Note: the PDK is modified. The flow below ran on ASAP7 with modified .lib files, in which the cells' delays, pin capacitances and power were randomly rescaled. The results are therefore not those of the original ASAP7. The other PDK files (.lef, .gds, wire RC) are unchanged.

`src/rtl/lab4_alu_pkg.sv`:
```
// Shared definitions for the lab4_alu command sequencer.
//   - func-code class patterns and masks used to classify ALU function codes
//   - FSM state encodings for the sequencer
//   - packed command record carried through the command FIFO
//   - helpers that classify a func code and tell whether it is legal
package lab4_alu_pkg;

    // A func code belongs to a class when (func & MASK) == PATTERN.
    localparam logic [4:0] FUNC_SHIFT       = 5'b00000;
    localparam logic [4:0] FUNC_SHIFT_MASK  = 5'b11000;
    localparam logic [4:0] FUNC_MULDIV      = 5'b10000;
    localparam logic [4:0] FUNC_MULDIV_MASK = 5'b11100;
    localparam logic [4:0] FUNC_ADDSUB      = 5'b10110;
    localparam logic [4:0] FUNC_ADDSUB_MASK = 5'b11110;
    localparam logic [4:0] FUNC_LOGIC       = 5'b11000;
    localparam logic [4:0] FUNC_LOGIC_MASK  = 5'b11100;

    // Sequencer states.
    localparam logic [1:0] ST_IDLE = 2'd0;
    localparam logic [1:0] ST_WAIT = 2'd1;
    localparam logic [1:0] ST_RESP = 2'd2;

    typedef enum logic [2:0] {
        CLS_SHIFT,
        CLS_MULDIV,
        CLS_ADDSUB,
        CLS_LOGIC,
        CLS_ILLEGAL
    } func_class_t;

    // One queued operation: 32 + 32 + 5 = 69 bits.
    typedef struct packed {
        logic [31:0] a;
        logic [31:0] b;
        logic [4:0]  func;
    } alu_cmd_t;

    localparam int CMD_W = $bits(alu_cmd_t);

    function automatic func_class_t func_class(input logic [4:0] func);
        func_class_t cls;
        cls = CLS_ILLEGAL;
        if ((func & FUNC_SHIFT_MASK) == FUNC_SHIFT) begin
            cls = CLS_SHIFT;
        end else if ((func & FUNC_MULDIV_MASK) == FUNC_MULDIV) begin
            cls = CLS_MULDIV;
        end else if ((func & FUNC_ADDSUB_MASK) == FUNC_ADDSUB) begin
            cls = CLS_ADDSUB;
        end else if ((func & FUNC_LOGIC_MASK) == FUNC_LOGIC) begin
            cls = CLS_LOGIC;
        end
        return cls;
    endfunction

    function automatic logic func_legal(input logic [4:0] func);
        return func_class(func) != CLS_ILLEGAL;
    endfunction

endpackage

```
`src/rtl/lab4_alu_seq_fifo.sv`:
```
// alu_cmd_fifo: synchronous FIFO for queued ALU commands.
// Ports:
//   clk        clock, rising edge
//   rst_n      asynchronous active-low reset (empties the FIFO)
//   push       write push_data when not full
//   push_data  entry to enqueue
//   pop        drop the head entry when not empty
//   pop_data   current head entry (valid while !empty)
//   full       DEPTH entries stored
//   empty      no entries stored
// Push and pop in the same cycle are both honoured; the count is unchanged.
module alu_cmd_fifo
    import lab4_alu_pkg::*;
#(
    parameter int DEPTH = 4,
    parameter int WIDTH = CMD_W
) (
    input  logic             clk,
    input  logic             rst_n,
    input  logic             push,
    input  logic [WIDTH-1:0] push_data,
    input  logic             pop,
    output logic [WIDTH-1:0] pop_data,
    output logic             full,
    output logic             empty
);

    localparam int AW = $clog2(DEPTH);

    logic [WIDTH-1:0] mem [DEPTH];
    logic [AW-1:0]    wr_ptr_reg;
    logic [AW-1:0]    rd_ptr_reg;
    logic [AW:0]      count_reg;
    logic             push_ok;
    logic             pop_ok;

    assign full     = (count_reg == (AW+1)'(DEPTH));
    assign empty    = (count_reg == '0);
    assign push_ok  = push && !full;
    assign pop_ok   = pop && !empty;
    assign pop_data = mem[rd_ptr_reg];

    // Storage needs no reset: an entry is only read after it was written.
    always_ff @(posedge clk) begin
        if (push_ok) begin
            mem[wr_ptr_reg] <= push_data;
        end
    end

    // DEPTH is a power of two, so the pointers wrap by plain overflow.
    always_ff @(posedge clk or negedge rst_n) begin
        if (!rst_n) begin
            wr_ptr_reg <= '0;
            rd_ptr_reg <= '0;
            count_reg  <= '0;
        end else begin
            if (push_ok) begin
                wr_ptr_reg <= wr_ptr_reg + AW'(1);
            end
            if (pop_ok) begin
                rd_ptr_reg <= rd_ptr_reg + AW'(1);
            end
            if (push_ok && !pop_ok) begin
                count_reg <= count_reg + (AW+1)'(1);
            end else if (pop_ok && !push_ok) begin
                count_reg <= count_reg - (AW+1)'(1);
            end
        end
    end

endmodule

```
`src/rtl/lab4_alu_seq.sv`:
```
// lab4_alu_seq: command-side sequencer for the combinational lab4_alu.
// Queues operation requests, presents each one to the ALU for a
// class-dependent settle time, captures result/flags and returns them
// on a valid/ready response channel. At most one operation is in flight.
// Ports:
//   in_clk / in_rst_n                   clock, asynchronous active-low reset
//   in_cmd_valid / out_cmd_ready        command handshake
//   in_cmd_A / in_cmd_B / in_cmd_func   command operands and function code
//   out_alu_A / out_alu_B / out_alu_func       drive the ALU inputs
//   in_alu_result / in_alu_overflow / in_alu_zero  ALU outputs
//   out_rsp_valid / in_rsp_ready        response handshake
//   out_rsp_result / _overflow / _zero / _illegal  captured response
//   out_busy                            FIFO non-empty or an op in flight
module lab4_alu_seq
    import lab4_alu_pkg::*;
#(
    parameter int FIFO_DEPTH  = 4,
    parameter int MULDIV_WAIT = 4,
    parameter int BASE_WAIT   = 1
) (
    input  logic        in_clk,
    input  logic        in_rst_n,
    input  logic        in_cmd_valid,
    output logic        out_cmd_ready,
    input  logic [31:0] in_cmd_A,
    input  logic [31:0] in_cmd_B,
    input  logic [4:0]  in_cmd_func,
    output logic [31:0] out_alu_A,
    output logic [31:0] out_alu_B,
    output logic [4:0]  out_alu_func,
    input  logic [31:0] in_alu_result,
    input  logic        in_alu_overflow,
    input  logic        in_alu_zero,
    output logic        out_rsp_valid,
    input  logic        in_rsp_ready,
    output logic [31:0] out_rsp_result,
    output logic        out_rsp_overflow,
    output logic        out_rsp_zero,
    output logic        out_rsp_illegal,
    output logic        out_busy
);

    localparam int MAX_WAIT = (MULDIV_WAIT > BASE_WAIT) ? MULDIV_WAIT : BASE_WAIT;
    localparam int CNT_W    = (MAX_WAIT > 1) ? $clog2(MAX_WAIT) : 1;
    localparam logic [CNT_W-1:0] MULDIV_LOAD = CNT_W'(MULDIV_WAIT - 1);
    localparam logic [CNT_W-1:0] BASE_LOAD   = CNT_W'(BASE_WAIT - 1);

    logic [1:0]       state_reg;
    logic [CNT_W-1:0] cnt_reg;

    alu_cmd_t    push_cmd;
    alu_cmd_t    head_cmd;
    logic        fifo_full;
    logic        fifo_empty;
    logic        fifo_push;
    logic        fifo_pop;
    func_class_t head_class;
    func_class_t cur_class;

    // Ready depends only on the stored FIFO level (and reset), never on
    // this cycle's pop, so there is no combinational path through the FSM.
    assign out_cmd_ready = in_rst_n && !fifo_full;
    assign fifo_push     = in_cmd_valid && out_cmd_ready;
    assign fifo_pop      = (state_reg == ST_IDLE) && !fifo_empty;
    assign out_busy      = !fifo_empty || (state_reg != ST_IDLE);

    assign push_cmd.a    = in_cmd_A;
    assign push_cmd.b    = in_cmd_B;
    assign push_cmd.func = in_cmd_func;

    assign head_class = func_class(head_cmd.func);
    // The in-flight func stays on out_alu_func, so decode from there.
    assign cur_class  = func_class(out_alu_func);

    alu_cmd_fifo #(
        .DEPTH (FIFO_DEPTH),
        .WIDTH (CMD_W)
    ) u_fifo (
        .clk       (in_clk),
        .rst_n     (in_rst_n),
        .push      (fifo_push),
        .push_data (push_cmd),
        .pop       (fifo_pop),
        .pop_data  (head_cmd),
        .full      (fifo_full),
        .empty     (fifo_empty)
    );

    always_ff @(posedge in_clk or negedge in_rst_n) begin
        if (!in_rst_n) begin
            state_reg        <= ST_IDLE;
            cnt_reg          <= '0;
            out_alu_A        <= '0;
            out_alu_B        <= '0;
            out_alu_func     <= '0;
            out_rsp_valid    <= 1'b0;
            out_rsp_result   <= '0;
            out_rsp_overflow <= 1'b0;
            out_rsp_zero     <= 1'b0;
            out_rsp_illegal  <= 1'b0;
        end else begin
            case (state_reg)
                ST_IDLE: begin
                    if (!fifo_empty) begin
                        out_alu_A    <= head_cmd.a;
                        out_alu_B    <= head_cmd.b;
                        out_alu_func <= head_cmd.func;
                        if (head_class != CLS_ILLEGAL) begin
                            cnt_reg   <= (head_class == CLS_MULDIV) ? MULDIV_LOAD : BASE_LOAD;
                            state_reg <= ST_WAIT;
                        end else begin
                            // Illegal codes skip the ALU entirely.
                            out_rsp_result   <= '0;
                            out_rsp_overflow <= 1'b0;
                            out_rsp_zero     <= 1'b0;
                            out_rsp_illegal  <= 1'b1;
                            out_rsp_valid    <= 1'b1;
                            state_reg        <= ST_RESP;
                        end
                    end
                end
                ST_WAIT: begin
                    if (cnt_reg != '0) begin
                        cnt_reg <= cnt_reg - CNT_W'(1);
                    end else begin
                        out_rsp_result <= in_alu_result;
                        out_rsp_zero   <= in_alu_zero;
                        // Overflow is only meaningful for add/sub.
                        out_rsp_overflow <= (cur_class == CLS_ADDSUB) ? in_alu_overflow : 1'b0;
                        out_rsp_illegal  <= 1'b0;
                        out_rsp_valid    <= 1'b1;
                        state_reg        <= ST_RESP;
                    end
                end
                ST_RESP: begin
                    if (in_rsp_ready) begin
                        out_rsp_valid <= 1'b0;
                        state_reg     <= ST_IDLE;
                    end
                end
                default: begin
                    state_reg <= ST_IDLE;
                end
            endcase
        end
    end

endmodule

```
`config.mk`:
```
export PLATFORM = asap7
export DESIGN_NAME = lab4_alu_seq
export DESIGN_NICKNAME = d
export VERILOG_FILES = /design/src/rtl/lab4_alu_pkg.sv /design/src/rtl/lab4_alu_seq_fifo.sv /design/src/rtl/lab4_alu_seq.sv
export SDC_FILE = /design/constraint.sdc
export NUM_CORES = 1
export LEC_CHECK = 0
export BC_NLDM_LIB_FILES = /design/modified/asap7sc7p5t_AO_RVT_FF_nldm_211120.lib /design/modified/asap7sc7p5t_INVBUF_RVT_FF_nldm_220122.lib /design/modified/asap7sc7p5t_OA_RVT_FF_nldm_211120.lib /design/modified/asap7sc7p5t_SIMPLE_RVT_FF_nldm_211120.lib /design/modified/asap7sc7p5t_SEQ_RVT_FF_nldm_220123.lib
export BUFFER_PORTS_ARGS = -buffer_cell BUFx2_ASAP7_75t_R
export CORE_AREA = 1.5 1.5 23.5 23.7
export CORNER = BC
export DETAILED_ROUTE_END_ITERATION = 8
export DIE_AREA = 0 0 25 25.2
export GPL_TIMING_DRIVEN = 1
export PLACE_DENSITY_LB_ADDON = 0.12
export SYNTH_ARGS = -nofsm -noshare
export SYNTH_HDL_FRONTEND = slang
export SYNTH_HIERARCHICAL = 1
export SYNTH_MINIMUM_KEEP_SIZE = 0
export SYNTH_SLANG_ARGS = --single-unit
export TNS_END_PERCENT = 50
```
`constraint.sdc`:
```
# times in ps, capacitances in fF
create_clock -name in_clk -period 860 [get_ports in_clk]
set_clock_uncertainty 20 [all_clocks]
set_input_delay 129 -clock in_clk [delete_from_list [all_inputs] [get_ports in_clk]]
set_output_delay 129 -clock in_clk [all_outputs]
set_load 2 [all_outputs]
```
`asap7_excerpts/config.mk`:
```
# From asap7/config.mk (excerpt)
# The design's config.mk overrides what is set with ?=.
export DONT_USE_CELLS          = *x1p*_ASAP7* *xp*_ASAP7*
export DONT_USE_CELLS          += SDF* ICG*
export MIN_ROUTING_LAYER       ?= M2
export MIN_CLK_ROUTING_LAYER   ?= M4
export MAX_ROUTING_LAYER       ?= M7
```
`asap7_excerpts/tech.lef`:
```
# From asap7/lef/asap7_tech_1x_201209.lef (excerpt)
LAYER M1
  TYPE ROUTING ;
  DIRECTION VERTICAL ;
  PITCH 0.036 ;
  WIDTH 0.018 ;
END M1
LAYER M2
  TYPE ROUTING ;
  DIRECTION HORIZONTAL ;
  WIDTH 0.018 ;
  PITCH 0.045 0.036 ;
END M2
LAYER M3
  TYPE ROUTING ;
  DIRECTION VERTICAL ;
  PITCH 0.036 ;
  WIDTH 0.018 ;
END M3
LAYER M4
  TYPE ROUTING ;
  DIRECTION HORIZONTAL ;
  PITCH 0.048 ;
  WIDTH 0.024 ;
END M4
LAYER M5
  TYPE ROUTING ;
  DIRECTION VERTICAL ;
  PITCH 0.048 ;
  WIDTH 0.024 ;
END M5
LAYER M6
  TYPE ROUTING ;
  DIRECTION HORIZONTAL ;
  PITCH 0.064 ;
  WIDTH 0.032 ;
END M6
LAYER M7
  TYPE ROUTING ;
  DIRECTION VERTICAL ;
  PITCH 0.064 ;
  WIDTH 0.032 ;
  TYPE ROUTING ;
  DIRECTION VERTICAL ;
END M7
# From asap7/lef/asap7sc7p5t_28_R_1x_220121a.lef (excerpt)
SITE asap7sc7p5t
  CLASS CORE ;
  SIZE 0.054 BY 0.270 ;
END asap7sc7p5t
```
`asap7_excerpts/setRC.tcl`:
```
# From asap7/setRC.tcl (excerpt)
# Resistance in kohm and capacitance in fF, per um of wire. Final timing uses extracted values instead.
set_layer_rc -layer M2 -resistance 4.62311E-02 -capacitance 1.84542E-01
set_layer_rc -layer M3 -resistance 3.63251E-02 -capacitance 1.53955E-01
set_layer_rc -layer M4 -resistance 2.03083E-02 -capacitance 1.89434E-01
set_layer_rc -layer M5 -resistance 1.93005E-02 -capacitance 1.71593E-01
set_layer_rc -layer M6 -resistance 1.18619E-02 -capacitance 1.76146E-01
set_layer_rc -layer M7 -resistance 1.25311E-02 -capacitance 1.47030E-01
set_wire_rc -signal -resistance 3.23151E-02 -capacitance 1.73323E-01
set_wire_rc -clock -resistance 5.13971E-02 -capacitance 1.44549E-01
```
`asap7_excerpts/modified/cells.lib`:
```
/* modified .lib: these are not the original PDK's values */
/* An excerpt, not the whole library; the values are the modified ones that the flow read. Cells:
   for some kinds of gate, the type with the most total area after synthesis of run 1. It also
   covers part of the worst setup path after layout of run 1. Some of that path's arcs have their
   delay table, with only the index points near the path's slews and loads. Of an arc's conditions,
   only those that set its delay on the path are kept. Further tables are examples, with their first
   few index points only. Units and nominal conditions, the same in each file, are given once. Other
   cells, attributes and tables are omitted. */
/* /design/modified/asap7sc7p5t_AO_RVT_FF_nldm_211120.lib (modified) */
library (asap7sc7p5t_AO_RVT_FF_nldm_211120) {
  delay_model : table_lookup;
  capacitive_load_unit (1,ff);
  leakage_power_unit : "1pW";
  time_unit : "1ps";
  voltage_unit : "1V";
  nom_voltage : 0.77;
  lu_table_template (delay_template_7x7_x1) {
    variable_1 : input_net_transition;
    variable_2 : total_output_net_capacitance;
  }
  power_lut_template (power_template_7x7_x1) {
    variable_1 : input_transition_time;
    variable_2 : total_output_net_capacitance;
  }
  cell (AO21x1_ASAP7_75t_R) {
    area : 0.08748;
    leakage_power () {
      value : 63.9718;
    }
    pin (Y) {
      direction : output;
      function : "(A1 * A2) + (B)";
      timing () {
        related_pin : "A2";
        timing_sense : positive_unate;
        timing_type : combinational;
        cell_fall (delay_template_7x7_x1) {
          index_1 ("40, 80, 160");
          index_2 ("0.72, 1.44");
          values ( \
            "25.8278, 28.5795", \
            "32.3384, 35.218", \
            "41.6957, 44.8637" \
          );
        }
      }
      internal_power () {
        related_pin : "B";
        when : "(!A1 * !A2)";
        rise_power (power_template_7x7_x1) {
          index_1 ("5, 10");
          index_2 ("0.72, 1.44, 2.88");
          values ( \
            "0.185599, 0.19433, 0.201902", \
            "0.176687, 0.183872, 0.191709" \
          );
        }
      }
    }
    pin (A1) {
      direction : input;
      capacitance : 0.682009;
    }
    pin (A2) {
      direction : input;
      capacitance : 0.69759;
    }
    pin (B) {
      direction : input;
      capacitance : 0.697909;
    }
  }
}
/* /design/modified/asap7sc7p5t_INVBUF_RVT_FF_nldm_220122.lib (modified) */
library (asap7sc7p5t_INVBUF_RVT_FF_nldm_211120) {
  lu_table_template (delay_template_7x7_x1) {
    variable_1 : input_net_transition;
    variable_2 : total_output_net_capacitance;
  }
  cell (BUFx2_ASAP7_75t_R) {
    area : 0.0729;
    leakage_power () {
      value : 46.9684;
    }
    pin (Y) {
      direction : output;
      function : "A";
    }
    pin (A) {
      direction : input;
      capacitance : 0.605894;
    }
  }
  cell (BUFx3_ASAP7_75t_R) {
    area : 0.08748;
    pin (Y) {
      direction : output;
      function : "A";
      timing () {
        related_pin : "A";
        timing_sense : positive_unate;
        timing_type : combinational;
        cell_fall (delay_template_7x7_x1) {
          index_1 ("160, 320");
          index_2 ("23.04, 46.08");
          values ( \
            "74.2723, 97.6076", \
            "93.0304, 116.404" \
          );
        }
      }
    }
    pin (A) {
      direction : input;
      capacitance : 0.728189;
    }
  }
  cell (INVx1_ASAP7_75t_R) {
    area : 0.04374;
    leakage_power () {
      value : 26.7453;
    }
    pin (Y) {
      direction : output;
      function : "!A";
      timing () {
        related_pin : "A";
        timing_sense : negative_unate;
        timing_type : combinational;
        cell_rise (delay_template_7x7_x1) {
          index_1 ("20, 40");
          index_2 ("0.72, 1.44, 2.88");
          values ( \
            "10.2499, 13.6344, 18.9677", \
            "13.6675, 18.1557, 25.3" \
          );
        }
      }
    }
    pin (A) {
      direction : input;
      capacitance : 0.881994;
    }
  }
}
/* /design/modified/asap7sc7p5t_OA_RVT_FF_nldm_211120.lib (modified) */
library (asap7sc7p5t_OA_RVT_FF_nldm_211120) {
  lu_table_template (delay_template_7x7_x1) {
    variable_1 : input_net_transition;
    variable_2 : total_output_net_capacitance;
  }
  cell (OA211x2_ASAP7_75t_R) {
    area : 0.11664;
    leakage_power () {
      value : 80.2051;
    }
    pin (Y) {
      direction : output;
      function : "(A1 * B * C) + (A2 * B * C)";
      timing () {
        related_pin : "B";
        timing_sense : positive_unate;
        timing_type : combinational;
        when : "(A1 * !A2 * C)";
        cell_rise (delay_template_7x7_x1) {
          index_1 ("20, 40, 80");
          index_2 ("23.04, 46.08, 92.16");
          values ( \
            "52.4482, 81.632, 139.764", \
            "55.8432, 85.0448, 143.171", \
            "60.6546, 90.004, 148.093" \
          );
        }
      }
    }
    pin (A1) {
      direction : input;
      capacitance : 0.595283;
    }
    pin (A2) {
      direction : input;
      capacitance : 0.627461;
    }
    pin (B) {
      direction : input;
      capacitance : 0.480719;
    }
    pin (C) {
      direction : input;
      capacitance : 0.491987;
    }
  }
}
/* /design/modified/asap7sc7p5t_SIMPLE_RVT_FF_nldm_211120.lib (modified) */
library (asap7sc7p5t_SIMPLE_RVT_FF_nldm_250407) {
  lu_table_template (delay_template_7x7) {
    variable_1 : input_net_transition;
    variable_2 : total_output_net_capacitance;
  }
  power_lut_template (power_template_7x7) {
    variable_1 : input_transition_time;
    variable_2 : total_output_net_capacitance;
  }
  cell (AND3x1_ASAP7_75t_R) {
    area : 0.08748;
    cell_leakage_power : 37.3997;
    leakage_power () {
      value : 37.3997;
    }
    pin (Y) {
      direction : output;
      function : "(A * B * C)";
      timing () {
        related_pin : "B";
        timing_sense : positive_unate;
        timing_type : combinational;
        cell_rise (delay_template_7x7) {
          index_1 ("10, 20, 40");
          index_2 ("2.88, 5.76");
          values ( \
            "38.3918, 50.7951", \
            "41.3122, 53.7106", \
            "45.7648, 58.431" \
          );
        }
      }
    }
    pin (A) {
      direction : input;
      capacitance : 0.640256;
    }
    pin (B) {
      direction : input;
      capacitance : 0.600198;
    }
    pin (C) {
      direction : input;
      capacitance : 0.632509;
    }
  }
  cell (NAND2x1_ASAP7_75t_R) {
    area : 0.08748;
    cell_leakage_power : 50.3857;
    leakage_power () {
      value : 50.3857;
    }
    pin (Y) {
      direction : output;
      function : "(!A) + (!B)";
    }
    pin (A) {
      direction : input;
      capacitance : 1.40267;
    }
    pin (B) {
      direction : input;
      capacitance : 1.40471;
    }
  }
  cell (NAND2x2_ASAP7_75t_R) {
    area : 0.1458;
    pin (Y) {
      direction : output;
      function : "(!A) + (!B)";
      timing () {
        related_pin : "B";
        timing_sense : negative_unate;
        timing_type : combinational;
        cell_fall (delay_template_7x7) {
          index_1 ("160, 320");
          index_2 ("23.04, 46.08, 92.16");
          values ( \
            "88.296, 134.722, 206.556", \
            "110.615, 172.546, 266.054" \
          );
        }
      }
    }
    pin (A) {
      direction : input;
      capacitance : 2.72882;
    }
    pin (B) {
      direction : input;
      capacitance : 2.88829;
    }
  }
  cell (NOR2x1_ASAP7_75t_R) {
    area : 0.08748;
    cell_leakage_power : 23.3952;
    leakage_power () {
      value : 23.3952;
    }
    pin (Y) {
      direction : output;
      function : "(!A * !B)";
      timing () {
        related_pin : "B";
        timing_sense : negative_unate;
        timing_type : combinational;
        cell_fall (delay_template_7x7) {
          index_1 ("40, 80, 160");
          index_2 ("1.44, 2.88");
          values ( \
            "18.5816, 25.6095", \
            "23.8604, 33.099", \
            "30.9107, 42.9812" \
          );
        }
      }
      internal_power () {
        related_pin : "B";
        rise_power (power_template_7x7) {
          index_1 ("5, 10");
          index_2 ("0.72, 1.44");
          values ( \
            "0.681849, 0.697607", \
            "0.66433, 0.677397" \
          );
        }
      }
    }
    pin (A) {
      direction : input;
      capacitance : 1.19838;
    }
    pin (B) {
      direction : input;
      capacitance : 1.21461;
    }
  }
  cell (OR3x1_ASAP7_75t_R) {
    area : 0.08748;
    cell_leakage_power : 34.2191;
    leakage_power () {
      value : 34.2191;
    }
    pin (Y) {
      direction : output;
      function : "(A) + (B) + (C)";
      timing () {
        related_pin : "A";
        timing_sense : positive_unate;
        timing_type : combinational;
        cell_rise (delay_template_7x7) {
          index_1 ("5, 10, 20");
          index_2 ("0.72, 1.44");
          values ( \
            "13.2808, 16.0479", \
            "15.1516, 17.9223", \
            "17.7071, 20.5176" \
          );
        }
      }
    }
    pin (A) {
      direction : input;
      capacitance : 0.790971;
    }
    pin (B) {
      direction : input;
      capacitance : 0.741956;
    }
    pin (C) {
      direction : input;
      capacitance : 0.781984;
    }
  }
  cell (TIEHIx1_ASAP7_75t_R) {
    area : 0.04374;
    cell_leakage_power : 0.596744;
    leakage_power () {
      value : 0.596744;
    }
    pin (H) {
      direction : output;
      function : "1";
    }
  }
  cell (XNOR2x2_ASAP7_75t_R) {
    area : 0.16038;
    cell_leakage_power : 77.1825;
    leakage_power () {
      value : 77.1825;
    }
    pin (Y) {
      direction : output;
      function : "(A * B) + (!A * !B)";
      timing () {
        related_pin : "A";
        timing_sense : non_unate;
        timing_type : combinational;
        cell_rise (delay_template_7x7) {
          index_1 ("5, 10");
          index_2 ("1.44, 2.88, 5.76");
          values ( \
            "32.9691, 36.5743, 43.0469", \
            "34.8062, 38.42, 44.886" \
          );
        }
      }
    }
    pin (A) {
      direction : input;
      capacitance : 1.37444;
    }
    pin (B) {
      direction : input;
      capacitance : 1.28821;
    }
  }
}
/* /design/modified/asap7sc7p5t_SEQ_RVT_FF_nldm_220123.lib (modified) */
library (asap7sc7p5t_SEQ_RVT_FF_nldm_220123) {
  lu_table_template (delay_template_7x7) {
    variable_1 : input_net_transition;
    variable_2 : total_output_net_capacitance;
  }
  power_lut_template (passive_power_template_7x1) {
    variable_1 : input_transition_time;
  }
  cell (DFFASRHQNx1_ASAP7_75t_R) {
    area : 0.37908;
    pin (QN) {
      direction : output;
      function : "IQN";
      timing () {
        related_pin : "CLK";
        timing_sense : non_unate;
        timing_type : rising_edge;
        cell_fall (delay_template_7x7) {
          index_1 ("5, 10, 20, 40");
          index_2 ("5.76, 11.52");
          values ( \
            "72.743, 92.7842", \
            "74.7231, 94.7635", \
            "78.3417, 98.3786", \
            "83.6893, 103.738" \
          );
        }
      }
    }
    pin (CLK) {
      direction : input;
      capacitance : 0.56353;
    }
    pin (D) {
      direction : input;
      capacitance : 0.69824;
    }
    pin (RESETN) {
      direction : input;
      capacitance : 0.899258;
    }
    pin (SETN) {
      direction : input;
      capacitance : 1.3042;
    }
    ff (IQN,IQNN) {
      clear : "!SETN";
      clocked_on : "CLK";
      next_state : "!D";
      preset : "!RESETN";
    }
  }
  cell (DFFHQNx1_ASAP7_75t_R) {
    area : 0.2916;
    leakage_power () {
      value : 76.856;
    }
    pin (QN) {
      direction : output;
      function : "IQN";
    }
    pin (CLK) {
      direction : input;
      capacitance : 0.584651;
      internal_power () {
        when : "(!D * !QN)";
        fall_power (passive_power_template_7x1) {
          index_1 ("5, 10");
          values ( \
            "1.02921, 1.0209" \
          );
        }
      }
    }
    pin (D) {
      direction : input;
      capacitance : 0.695912;
    }
    ff (IQN,IQNN) {
      clocked_on : "CLK";
      next_state : "!D";
    }
  }
}
```
The following results are with the modified .lib, not the original.
Word-level counts from Yosys, hierarchy flattened
Memories as Yosys holds them, arrays and structs flattened.
Cells that the tools add are included.
Widths: inputs -> output; s select.
{ "op_classes": {"reduce_logical": 26, "n_eq_ne": 18, "mux": 40, "bitwise_logic": 1, "n_addsub": 5} }
{ "op_table": {"columns": ["cell", "count"], "rows": [
  ["$mux 32", 3],
  ["$pmux 32 s2", 1],
  ["$mux 3", 10],
  ["$mux 2", 8],
  ["$eq 3x3->1 const B", 5],
  ["$mux 1", 12],
  ["$logic_not 5->1", 2],
  ["$ne 2x2->1 const B", 5],
  ["$eq 4x4->1 const B", 2],
  ["$reduce_and 4->1", 2],
  ["$reduce_bool 2->1", 4],
  ["$logic_and 1x1->1", 7],
  ["$pmux 1 s2", 3],
  ["$pmux 2 s3", 1],
  ["$reduce_and 5->1", 1],
  ["$add 2x1->2 const B", 2],
  ["$logic_not 1->1", 4],
  ["$pmux 2 s2", 1],
  ["$add 3x1->3 const B", 1],
  ["$eq 3x1->1 const B", 1],
  ["$eq 3x2->1 const B", 1],
  ["$logic_not 3->1", 1],
  ["$ne 3x3->1 const B", 1],
  ["$pmux 1 s3", 1],
  ["11 further kinds", 11]
]} }
{ "totals": {"memories": 1, "ramBits": 276, "ff_bits": 116, "word_cells": 104, "out_inout_bits": 107} }
{ "memory_table": {"columns": ["name", "depth", "width", "rd", "rd_clocked_by_memory_dff", "write_ports", "line", "text"], "rows": [
  ["u_fifo.mem", 4, 69, 1, 0, 1, "lab4_alu_seq_fifo.sv:30", "logic [WIDTH-1:0] mem [DEPTH];"]
]} }

Depth between registers and ports, before layout
Gate-level depths: netlist of run 1.
An unclocked memory read counts as a cell.
{ "logic_depth": {"word_depth": 11, "depth_mapped": 12, "mapped_depth_nobuf": 8} }

Modules after synthesis
Netlist of run 1, hierarchy kept.
{ "modules_own_cells": {"columns": ["mod", "area_per_inst_um2", "cells_each", "instances", "seq_area_each_um2"], "rows": [
  ["alu_cmd_fifo", 183.927, 1475, 1, 83.135],
  ["lab4_alu_seq", 69.882, 450, 1, 41.320]
]} }

Worst setup path before layout of run 1
No wires, ideal clock.
{ "synth_timing": {"path_kind": "register to register", "startpoint": "reg u_fifo.rd_ptr_reg[0]", "endpoint": "reg out_rsp_result[13]", "path_slack_ps": 466.5, "setup_time_ps": 19.2, "stages_incl_launch_ff": 12, "t_required_ps": 820.8, "arrival_time_ps": 354.3, "path_buffers": 4, "period_less_slack_ps": 393.5, "cell_sequence": "DFFASRHQNx1 > BUFx2 > BUFx3 > BUFx2 > NAND2x1 > OA21x2 > AO21x1 > NAND2x1 > AO21x1 > NAND2x2 > BUFx6f > AO22x2"} }
{ "synth_lines": {"columns": ["element", "line", "text"], "rows": [
  ["from (decl)", "lab4_alu_seq_fifo.sv:32", "logic [AW-1:0] rd_ptr_reg;"],
  ["from (signal assigned)", "lab4_alu_seq_fifo.sv:61", "rd_ptr_reg <= rd_ptr_reg + AW'(1);"],
  ["to (signal assigned)", "lab4_alu_seq.sv:126", "out_rsp_result <= in_alu_result;"],
  ["to (decl)", "lab4_alu_seq.sv:36", "output logic [31:0] out_rsp_result,"]
]} }

Final worst setup path of run 1
{ "layout_timing": {"startpoint": "reg u_fifo.count_reg[0]", "endpoint": "mem u_fifo/mem[1][26] (netlist bit)"} }
{ "layout_via": {"elab_chain_cells": 7} }
{ "layout_lines": {"columns": ["element", "line", "text"], "rows": [
  ["from (decl)", "lab4_alu_seq_fifo.sv:33", "logic [AW:0] count_reg;"],
  ["from (signal assigned)", "lab4_alu_seq_fifo.sv:64", "count_reg <= count_reg + (AW+1)'(1);"],
  ["from (signal assigned)", "lab4_alu_seq_fifo.sv:66", "count_reg <= count_reg - (AW+1)'(1);"],
  ["$eq 3x3->1", "lab4_alu_seq_fifo.sv:37", "assign full = (count_reg == (AW+1)'(DEPTH));"],
  ["named net fifo_full", "lab4_alu_seq.sv:53", "logic fifo_full;"],
  ["$logic_not 1->1", "lab4_alu_seq.sv:62", "assign out_cmd_ready = in_rst_n && !fifo_full;"],
  ["$logic_and 1x1->1", "lab4_alu_seq.sv:62", null],
  ["$logic_and 1x1->1", "lab4_alu_seq.sv:63", "assign fifo_push = in_cmd_valid && out_cmd_ready;"],
  ["named net fifo_push", "lab4_alu_seq.sv:55", "logic fifo_push;"],
  ["$logic_and 1x1->1", "lab4_alu_seq_fifo.sv:39", "assign push_ok = push && !full;"],
  ["$mux 1", "lab4_alu_seq_fifo.sv:45", "if (push_ok) begin"],
  ["$mux 1 (not written as such)", "lab4_alu_seq_fifo.sv:46", "mem[wr_ptr_reg] <= push_data;"],
  ["to (decl)", "lab4_alu_seq_fifo.sv:30", null]
]} }
The timed path passes the listed nets, and every way through them passes these cells.

Use of the excerpt's cells after synthesis of run 1
{ "synth_cell_usage": {"columns": ["lib_cell", "count", "total_area_um2"], "rows": [
  ["DFFHQNx1", 276, 80.482],
  ["DFFASRHQNx1", 116, 43.973],
  ["AO21x1", 346, 30.268],
  ["NOR2x1", 212, 18.546],
  ["NAND2x1", 140, 12.247],
  ["INVx1", 258, 11.285],
  ["OA211x2", 74, 8.631],
  ["BUFx2", 98, 7.144],
  ["AND3x1", 77, 6.736],
  ["BUFx3", 22, 1.925],
  ["XNOR2x2", 4, 0.642],
  ["NAND2x2", 4, 0.583],
  ["OR3x1", 5, 0.437],
  ["TIEHIx1", 2, 0.087],
  ["types not in the excerpt (18)", 291, 30.822],
  ["all cells", 1925, 253.809]
]} }

Worst setup path after layout of run 1, arc by arc
Extracted parasitics: loads include the wires, and delays are computed at the effective capacitance, not at the whole load.
{ "layout_launch": {"path_kind": "register to register", "launch_clock_arrival_ps": 91.9} }
{ "layout_arcs": {"columns": ["lib_cell", "pins", "edges", "input_wire_delay_ps", "input_transition_ps", "fanout", "load_fF", "cell_delay_ps", "out_arrival_ps"], "rows": [
  ["DFFASRHQNx1", "CLK -> QN", "rise -> fall", 0.0, 19.9, 7, 8.82, 88.7, 180.6],
  ["NAND2x2", "A -> Y", "fall -> rise", 0.6, 74.2, 6, 5.06, 43.3, 224.5],
  ["NOR2x1", "B -> Y", "rise -> fall", 0.6, 49.5, 2, 1.70, 21.2, 246.3],
  ["INVx1", "A -> Y", "fall -> rise", 0.1, 34.3, 2, 1.31, 16.1, 262.4],
  ["AND3x1", "B -> Y", "rise -> rise", 0.1, 19.3, 6, 4.26, 47.0, 309.5],
  ["OA211x2", "B -> Y", "rise -> rise", 0.2, 46.8, 70, 65.24, 102.6, 412.3],
  ["NAND2x2", "B -> Y", "rise -> fall", 8.5, 207.8, 38, 36.47, 117.6, 538.4],
  ["BUFx3", "A -> Y", "fall -> fall", 12.0, 201.0, 32, 29.48, 81.3, 631.7],
  ["AO21x1", "A2 -> Y", "fall -> fall", 9.9, 82.7, 1, 0.83, 33.1, 674.7]
]} }
{ "layout_path_end": {"arrival_time_ps": 674.8, "t_required_ps": 927.9, "path_slack_ps": 253.1} }

The following results are with the modified .lib, not the original.
==> flow_metrics.env, run 1 <==
export IMPL_post_cts_resized=0
export IMPL_fin_setup_tns_ps=0
export IMPL_syn_inst=1925
export IMPL_path_cells="NAND2x2 -> NOR2x1 -> INVx1 -> AND3x1 -> OA211x2 -> NAND2x2 -> BUFx3 -> AO21x1"
export IMPL_die_w_um=25
export IMPL_overflow=0
export IMPL_diodes=0
export IMPL_crit_path_end_kind="flip-flop"
export IMPL_fin_hold_ws_ps=27.6
export IMPL_worstMarginPinSlew_ps=295
export IMPL_seqCellArea_um2=124
export IMPL_drc_errors=0
export IMPL_drive_gt1_share_pct=26.9
export IMPL_ys_flop_type="DFFHQNx1"
export IMPL_ys_ff_latch=392
export IMPL_cts_sinks=392
export IMPL_dpl_hpwl_um=3240
export IMPL_path_common_cell="NAND2x2"
export IMPL_path_class="flip-flop to flip-flop"
export IMPL_dieArea_um2=630
export IMPL_clockBufferDepth=3
export IMPL_dp_cells=2291
export IMPL_cp_arrival_ps=675
export IMPL_yosysMostFrequentCell="AO21x1"
export IMPL_instances_no_fill=2328
export IMPL_rsz0062_at_grt="no"
export IMPL_syn_to_final_growth_pct=9.33
export IMPL_slew_headroom_pct=7.93
export IMPL_grt_pass1_vias=15000
export IMPL_grtUsageTotal_pct=9.41
export IMPL_async_reset_ff_share_pct=29.6
export IMPL_cts_tree="built"
export IMPL_vias=16500
export IMPL_min_period_ps=607
export IMPL_synth_area_top_cells="DFFHQNx1 32%, DFFASRHQNx1 17%, AO21x1 12%"
export IMPL_outcome="completed"
export IMPL_grt_pass1_wl_um=7890
export IMPL_fp_dieH_um=25.2
export IMPL_grt_start_max_net_pins=109
export IMPL_min_path_type="input port to flip-flop"
export IMPL_synth_warnings=33
export IMPL_ctsHoldBuffers=0
export IMPL_cp_slowest_cell="NAND2x2"
export IMPL_leakage_nw=90.1
export IMPL_cpPeakStageDelay_ps=118
export IMPL_ir_drop_uv=6030
export IMPL_insertion_delay_ps=94
export IMPL_detail_route_antenna_nets=0
export IMPL_synth_avg_cell_area_um2=0.132
export IMPL_multi_input_area_um2=106
export IMPL_rows=81
export IMPL_io_pins=214
export IMPL_yosys_cell_types_count=32
export IMPL_fin_crit_sh_pct=70.6
export IMPL_hold_violations=0
export IMPL_final_setup_viol_count=0
export IMPL_cp_max_fo=70
export IMPL_synthTopCellsByCount="346 x AO21x1, 276 x DFFHQNx1, 258 x INVx1"
export IMPL_cts_inserted_buffers=21
export IMPL_coreArea_um2=481
export IMPL_h_tree_depth=1
export IMPL_root_buffer="BUFx8"
export IMPL_drt_iter0_drc=320
export IMPL_clk_pin_slew_ps=22
export IMPL_yosysSeqAreaShare_pct=49.0
export IMPL_post_drt_via_cell_ratio=7.11
export IMPL_dr_pass1_iters=4
export IMPL_power_density_mw_per_mm2=16500
export IMPL_slew_viol_final=0
export IMPL_fillers=2592
export IMPL_max_cap_violations=0
export IMPL_cp_required_ps=928
export IMPL_wl_per_cell_um=2.18
export IMPL_portBuffers=213
export IMPL_place_congestion=0.532
export IMPL_postCtsSetupBuffers=0
export IMPL_start_util_pct=52.8
export IMPL_crit_path_start_kind="flip-flop"
export IMPL_nNetsFinal=2259
export IMPL_wl_um=5080
export IMPL_max_freq_mhz=1650
export IMPL_largest_reg_flops=276
export IMPL_synth_top_area_share_pct=31.7
export IMPL_synth_area_leader_cell="DFFHQNx1"
export IMPL_netlist_area_um2=254
export IMPL_top_register="u_fifo/mem"
## placed cells by master (no fill, tap or decap), drive strengths merged, types with 4 or more instances in the layout
cell type	count
OA21	71
TIEHI	116
OA211	74
AND2	74
OAI21	8
XNOR2	4
NAND2	144
NOR2	212
DFFHQN	276
BUF	258
INV	266
AO22	34
AND3	77
OR3	5
DFFASRHQN	116
AO21	420
## cell families (layout without fill, tap and decap cells)
| logic type | Yosys count | in the layout | share of synthesized area [%] |
|---|---|---|---|
| AO/OA/AOI/OAI | 610 | 610 | 23.5 |
| AND/OR/NAND/NOR | 518 | 518 | 18.0 |
| buffers and inverters | 398 | 525 | 9.16 |
| flip-flops | 392 | 392 | 49.0 |
| XOR/XNOR | 5 | 5 | 0.316 |
| other | 2 | 116 | 0.0345 |
## metal layers
metal | wire length (um) | global-route usage (%) | up-vias
M5 | 169 | 1.92 | 0
M2 | 2050 | 22.5 | 9063
M7 | 0 | 0 | -
M1 | - | - | 6535
M3 | 2390 | 18.8 | 805
M4 | 473 | 2.99 | 138
M6 | 0 | 0 | 0
## stage by stage
| step | utilization [%] | cell area [um^2] | worst slack (ps) | total power, mW |
|---|---|---|---|---|
| after detailed placement | 55.9 | 269 | 259 | 4.10 |
| after global placement | 55.9 | 269 | 263 | 4.08 |
| after floorplan | - | 259 | 467 | 3.89 |
| final | 57.7 | 278 | 253 | 4.58 |
| after CTS | 57.7 | 278 | 267 | 4.59 |
| after global routing | 57.7 | 278 | 243 | 4.71 |
## power by group
group | total (mW) | switching [mW] | internal, mW
Clock | 0.509 | 0.261 | 0.248
Sequential | 2.01 | 0.244 | 1.76
Combinational | 2.06 | 0.867 | 1.20
## final timing paths
| kind | end | slack (ps) | startpoint | depth (start not counted) |
|---|---|---|---|---|
| setup / recovery | u_fifo/mem[1][26] | 253 | u_fifo/count_reg[0] | 8 |
| hold reg to reg | out_rsp_valid | 29 | out_rsp_valid | 1 |
| max in group asynchronous | out_alu_A[4] | 612 | in_rst_n | 3 |
| min in group asynchronous | out_alu_B[16] | 64 | in_rst_n | 2 |
| setup reg to reg | u_fifo/mem[1][26] | 253 | u_fifo/count_reg[0] | 8 |
| hold / removal | out_rsp_result[15] | 28 | in_alu_result[15] | 2 |
## final cells by class
cell class / instances / area share (%)
clock buffers: 30 / 2.83
flip-flops and latches: 392 / 44.8
tie cells: 116 / 1.83
inverters: 260 / 4.14
clock inverters: 7 / 0.257
multi-input cells: 1133 / 38.2
well taps: 162 / 1.70
repair buffers: 228 / 6.18
## critical path: cells and delay by family (launching register included)
kind | cells | cell delay [ps]
AO/OA/AOI/OAI | 2 | 136
buffers and inverters | 2 | 97
AND/OR/NAND/NOR | 4 | 229
flip-flops | 1 | 89
(Power assumes the default switching activity.)
==> run 2, diff against run 1 <==
==> constraint.sdc (replaced) <==
# times in ps, capacitances in fF
create_clock -name in_clk -period 520 [get_ports in_clk]
set_clock_uncertainty 20 [all_clocks]
set_input_delay 78 -clock in_clk [delete_from_list [all_inputs] [get_ports in_clk]]
set_output_delay 78 -clock in_clk [all_outputs]
set_load 2 [all_outputs]
The following results are with the modified .lib, not the original.
==> flow_metrics.env, run 2 (synthesis gave the netlist of run 1 again) <==
export IMPL_die_w_um=25
export IMPL_clk_pin_slew_ps=19
export IMPL_diodes=0
export IMPL_rr_endpoint="u_fifo/mem[0][60]"
export IMPL_ir_drop_uv=12000
export IMPL_rr_worst_depth=9
export IMPL_start_util_pct=52.8
export IMPL_min_to="u_fifo/mem[0][19]"
export IMPL_dpl_hpwl_um=3360
export IMPL_coreArea_um2=481
export IMPL_crit_path_start_kind="flip-flop"
export IMPL_postCtsSetupBuffers=0
export IMPL_slew_headroom_pct=32.5
export IMPL_overflow=0
export IMPL_grt_start_max_net_pins=76
export IMPL_post_cts_resized=0
export IMPL_max_freq_mhz=2250
export IMPL_grt_pass1_vias=16300
export IMPL_top_register="u_fifo/mem"
export IMPL_cp_required_ps=590
export IMPL_worstMarginPinSlew_ps=216
export IMPL_io_pins=214
export IMPL_cts_tree="built"
export IMPL_drt_iter0_drc=480
export IMPL_cts_inserted_buffers=21
export IMPL_fin_setup_tns_ps=0
export IMPL_max_cap_violations=0
export IMPL_cp_arrival_ps=515
export IMPL_drc_errors=0
export IMPL_final_setup_viol_count=0
export IMPL_syn_to_final_growth_pct=16.2
export IMPL_outcome="completed"
export IMPL_leakage_nw=96.3
export IMPL_dp_cells=2309
export IMPL_rows=81
export IMPL_min_path_type="input port to flip-flop"
export IMPL_vias=17700
export IMPL_wl_per_cell_um=2.12
export IMPL_grtUsageTotal_pct=10.1
export IMPL_detail_route_antenna_nets=0
export IMPL_mostFrequentLayoutCell="BUFx2"
export IMPL_instances_no_fill=2560
export IMPL_clockBufferDepth=3
export IMPL_rsz0062_at_grt="no"
export IMPL_slew_viol_final=0
export IMPL_power_density_mw_per_mm2=25700
export IMPL_nNetsFinal=2491
export IMPL_hold_path_depth=3
export IMPL_postLayoutCoreUtil_pct=61.3
export IMPL_rrSetupSlack_ps=76
export IMPL_path_class="flip-flop to flip-flop"
export IMPL_grt_pass1_wl_um=8480
export IMPL_dr_pass1_iters=4
export IMPL_portBuffers=213
export IMPL_insertion_delay_ps=97
export IMPL_min_period_ps=444
export IMPL_root_buffer="BUFx8"
export IMPL_cts_sinks=392
export IMPL_r2r_start="u_fifo/count_reg[0]"
export IMPL_dieArea_um2=630
export IMPL_h_tree_depth=1
export IMPL_crit_path_end_kind="flip-flop"
export IMPL_final_cell_mix="433 x BUFx2, 346 x AO21x1, 276 x DFFHQNx1"
export IMPL_hold_violations=0
export IMPL_fin_crit_sh_pct=85.5
export IMPL_holdCritStartpoint="in_cmd_B[14]"
export IMPL_largest_reg_flops=276
export IMPL_place_congestion=0.537
export IMPL_cp_max_fo=30
export IMPL_fp_dieH_um=25.2
export IMPL_wl_um=5430
export IMPL_post_drt_via_cell_ratio=6.91
export IMPL_drive_gt1_share_pct=33.9
==> run 2: routing by layer <==
layer / global-route usage [%] / vias up / wire length [um]
M7: 0 / - / 0
M6: 0 / 0 / 0
M5: 1.77 / 2 / 143
M4: 2.06 / 139 / 443
M3: 20.8 / 879 / 2620
M2: 24.6 / 9660 / 2220
M1: - / 6999 / -
==> run 2: final cells by class <==
class / count / area, um^2
clock buffer: 30 / 7.42
clock inverter: 7 / 0.656
fill: 2543 / 186
inverter: 260 / 11.5
multi-input combinational: 1133 / 106
sequential: 392 / 124
tap: 162 / 4.72
tie: 116 / 5.07
timing repair buffer: 460 / 35.0
==> run 2: how the worst max path moves through the flow <==
stage                     slack (ps)  depth (start not counted)            endpoint                  from
final                             76                          9   u_fifo/mem[0][60]   u_fifo/count_reg[0]
after floorplan                  127                         11  out_rsp_result[13]  u_fifo/rd_ptr_reg[0]
after global routing              63                          9   u_fifo/mem[0][60]   u_fifo/count_reg[0]
after detailed placement          79                          9   u_fifo/mem[0][30]   u_fifo/count_reg[0]
after CTS                         83                          9   u_fifo/mem[0][18]   u_fifo/count_reg[1]
after global placement            86                          9   u_fifo/mem[0][50]   u_fifo/count_reg[0]
==> run 2: worst max-delay path, cell delays in order, from the launching register on <==
cell and delay [ps]:
DFFASRHQNx1 87, NAND2x2 42, NOR2x1 22, INVx1 17, AND3x1 47, AND2x2 35, OA211x2 66, BUFx6f 46
NOR2x1 17, AO21x1 23
==> run 2: repair_timing <==
action / in CTS / in global routing
hold endpoints to repair: 315 / 9
hold buffers: 209 / 5
endpoints found under the setup margin: 0 / 0
==> run 2: power breakdown <==
group	switching, mW	leakage (nW)	total [mW]	internal (mW)
logic	1.45	63.7	3.42	1.97
registers	0.412	28.4	3.33	2.92
clock network	0.425	4.13	0.811	0.387
total	2.29	96.3	7.56	5.28
==> run 2: metrics by stage <==
| stage | instance area [um^2] | worst slack (ps) | total power, mW | hold WS (ps) |
|---|---|---|---|---|
| 2_1_floorplan | 259 | 127 | 6.43 | 27.4 |
| 3_3_place_gp | 271 | 85.7 | 6.74 | 29.4 |
| 3_5_place_dp | 271 | 78.9 | 6.77 | 30.1 |
| 4_1_cts | 295 | 82.7 | 7.57 | 0.00885 |
| 5_1_grt | 295 | 63.1 | 7.78 | 1.44 |
| 6_report | 295 | 75.6 | 7.56 | 4.40 |
==> run 3, diff against run 2 <==
--- a/config.mk
+++ b/config.mk
@@ -5,14 +5,16 @@
 export SDC_FILE = /design/constraint.sdc
 export NUM_CORES = 1
 export LEC_CHECK = 0
+export ABC_AREA = 1
 export BC_NLDM_LIB_FILES = /design/modified/asap7sc7p5t_AO_RVT_FF_nldm_211120.lib /design/modified/asap7sc7p5t_INVBUF_RVT_FF_nldm_220122.lib /design/modified/asap7sc7p5t_OA_RVT_FF_nldm_211120.lib /design/modified/asap7sc7p5t_SIMPLE_RVT_FF_nldm_211120.lib /design/modified/asap7sc7p5t_SEQ_RVT_FF_nldm_220123.lib
-export BUFFER_PORTS_ARGS = -buffer_cell BUFx2_ASAP7_75t_R
-export CORE_AREA = 1.5 1.5 23.5 23.7
+export CORE_AREA = 1.5 1.5 24 24.2
 export CORNER = BC
 export DETAILED_ROUTE_END_ITERATION = 8
-export DIE_AREA = 0 0 25 25.2
+export DIE_AREA = 0 0 25.5 25.7
+export DONT_BUFFER_PORTS = 1
 export GPL_TIMING_DRIVEN = 1
 export PLACE_DENSITY_LB_ADDON = 0.12
+export RECOVER_POWER = 50
 export SYNTH_ARGS = -nofsm -noshare
 export SYNTH_HDL_FRONTEND = slang
 export SYNTH_HIERARCHICAL = 1
The following results are with the modified .lib, not the original.
==> flow_metrics.env, run 3 <==
export IMPL_worstMarginPinSlew_ps=509
export IMPL_path_class="flip-flop to flip-flop"
export IMPL_ir_drop_uv=9120
export IMPL_min_period_ps=484
export IMPL_grt_pass1_wl_um=9300
export IMPL_ys_flop_type="DFFHQNx1"
export IMPL_cts_sinks=392
export IMPL_dpl_hpwl_um=3520
export IMPL_setup_ws_ps=35.8
export IMPL_mostFrequentLayoutCell="AO21x1"
export IMPL_yosys_cell_types_count=28
export IMPL_violations="capacitance limit, slew limit"
export IMPL_crit_path_start_kind="flip-flop"
export IMPL_cts_tree="built"
export IMPL_rr_worst_depth=10
export IMPL_wl_um=5950
export IMPL_final_cell_mix="621 x AO21x1, 387 x BUFx2, 353 x OAI21x1"
export IMPL_power_density_mw_per_mm2=28100
export IMPL_dp_slack_ps=89.7
export IMPL_yosysMostFrequentCell="AO21x1"
export IMPL_instances_no_fill=2530
export IMPL_fillers=2670
export IMPL_wl_per_cell_um=2.35
export IMPL_cp_arrival_ps=549
export IMPL_clk_pin_slew_ps=21
export IMPL_yosysSeqAreaShare_pct=47.0
export IMPL_max_freq_mhz=2070
export IMPL_synth_area_leader_cell="DFFHQNx1"
export IMPL_p_switching_mw=2.94
export IMPL_ys_ff_latch=392
export IMPL_p_int_mw=5.51
export IMPL_io_pins=214
export IMPL_totalPowerFinal_mw=8.45
export IMPL_vias=18900
export IMPL_final_setup_viol_count=0
export IMPL_fin_hold_ws_ps=6.56
export IMPL_start_util_pct=52.6
export IMPL_slew_viol_final=90
export IMPL_holdCritStartpoint="in_rsp_ready"
export IMPL_portBuffers=0
export IMPL_clockBufferDepth=3
export IMPL_rows=83
export IMPL_dieArea_um2=655
export IMPL_async_reset_ff_share_pct=29.6
export IMPL_rrSetupSlack_ps=36
export IMPL_netlist_area_um2=265
export IMPL_min_to="state_reg[1]"
export IMPL_slew_headroom_pct=-59.1
export IMPL_routed_wl_m4_um=536
export IMPL_grt_pass1_vias=17700
export IMPL_insertion_delay_ps=98
export IMPL_ctsHoldBuffers=375
export IMPL_nNetsFinal=2456
export IMPL_diodes=0
export IMPL_m3_length_um=2990
export IMPL_largest_reg_flops=276
export IMPL_synth_warnings=33
export IMPL_synth_area_top_cells="DFFHQNx1 30%, AO21x1 21%, DFFASRHQNx1 17%"
export IMPL_rr_endpoint="u_fifo/mem[2][0]"
export IMPL_place_congestion=0.557
export IMPL_dp_cells=2113
export IMPL_fp_dieH_um=25.7
export IMPL_postCtsSetupBuffers=0
export IMPL_fin_crit_sh_pct=93.1
export IMPL_crit_path_end_kind="flip-flop"
export IMPL_grt_start_max_net_pins=111
export IMPL_cp_required_ps=585
export IMPL_p_clk_share_pct=10.0
export IMPL_leakage_nw=89.9
export IMPL_h_tree_depth=1
export IMPL_die_w_um=25.5
export IMPL_dr_pass1_iters=4
export IMPL_cp_max_fo=110
export IMPL_synth_avg_cell_area_um2=0.135
export IMPL_synthTopCellsByCount="621 x AO21x1, 353 x OAI21x1, 276 x DFFHQNx1"
export IMPL_m2Wirelength_um=2280
export IMPL_drive_gt1_share_pct=20.4
export IMPL_drc_errors=0
export IMPL_cts_inserted_buffers=21
export IMPL_hold_violations=0
export IMPL_coreArea_um2=503
export IMPL_max_cap_violations=1
export IMPL_post_drt_via_cell_ratio=7.45
export IMPL_syn_to_final_growth_pct=13.7
export IMPL_fin_setup_tns_ps=0
export IMPL_drt_iter0_drc=393
export IMPL_min_path_type="input port to flip-flop"
export IMPL_detail_route_antenna_nets=0
export IMPL_overflow=0
export IMPL_outcome="finished, violations left"
export IMPL_root_buffer="BUFx8"
export IMPL_hold_path_depth=4
export IMPL_power_switching_share_pct=34.8
export IMPL_grtUsageTotal_pct=10.6
export IMPL_syn_inst=1961
export IMPL_p_seq_share_pct=41.0
export IMPL_top_register="u_fifo/mem"
export IMPL_power_frac_comb_pct=49.0
export IMPL_rsz0062_at_grt="no"
export IMPL_synth_top_area_share_pct=30.4
export IMPL_r2r_start="u_fifo/count_reg[1]"
==> run 3: cell types whose count changed in the layout (fill, tap and decap cells not counted), moves of 74 or more <==
cell,delta
OA211x2,-74
NOR2x1,-133
AO21x2,-74
AO21x1,+275
OAI21x1,+345
==> run 3: cell families after synthesis <==
group	share of synthesized area [%]
AOI/OAI and AO/OA	36.9
xor gates and xnor gates	0.364
buffers and inverters	8.54
DFF	47.0
other	0.0331
and+or+nand+nor	7.16
==> run 3: worst max-delay path by stage <==
stage,from,endpoint
floorplan,u_fifo/rd_ptr_reg[0],out_rsp_result[0]
global placement,u_fifo/count_reg[0],u_fifo/mem[2][18]
detailed placement,u_fifo/count_reg[0],u_fifo/mem[2][13]
CTS,u_fifo/count_reg[0],u_fifo/mem[2][24]
global route,u_fifo/count_reg[0],u_fifo/mem[2][0]
finish,u_fifo/count_reg[1],u_fifo/mem[2][0]
==> run 3: layout make-up <==
class	instances	area (um^2)	share of cell area, %
Multi-Input combinational cell	1204	117	39.0
Inverter	200	9.01	3.00
Sequential cell	392	124	41.4
Tap cell	166	4.84	1.61
Clock inverter	6	0.612	0.204
Clock buffer	32	7.92	2.63
Timing Repair Buffer	414	31.5	10.5
Tie cell	116	5.07	1.69
==> run 3: power groups by stage <==
stage,registers (mW),logic (mW),clock network (mW)
6_report,3.46,4.14,0.844
5_1_grt,3.49,4.32,0.880
4_1_cts,3.46,4.13,0.850
3_5_place_dp,3.53,3.88,0
3_3_place_gp,3.52,3.85,0
2_1_floorplan,3.48,3.68,0
==> run 3: through the flow <==
step	util, %	cell area [um^2]
global route	59.7	301
finish	59.7	301
CTS	59.8	301
global placement	52.6	265
floorplan	-	270
detailed placement	52.6	265
==> run 3: worst max-delay path, stage by stage, from the launching register on <==
cell and delay, ps:
DFFASRHQNx1 72, NAND2x1 36, NOR2x1 25, INVx1 13, AND3x1 25, OA31x2 30
AND2x4 50, BUFx24 52, AO21x1 54, OAI21x1 7, BUFx2 22
==> run 3: metal layers <==
layer | global-route usage, % | share of wire (%) | up-vias
M1 | - | - | 7196
M2 | 25.3 | 38 | 10500
M3 | 22.4 | 50 | 1012
M4 | 1.99 | 9.0 | 147
M5 | 1.94 | 2.5 | 2
M6 | 0 | 0.017 | 0
M7 | 0 | 0 | -
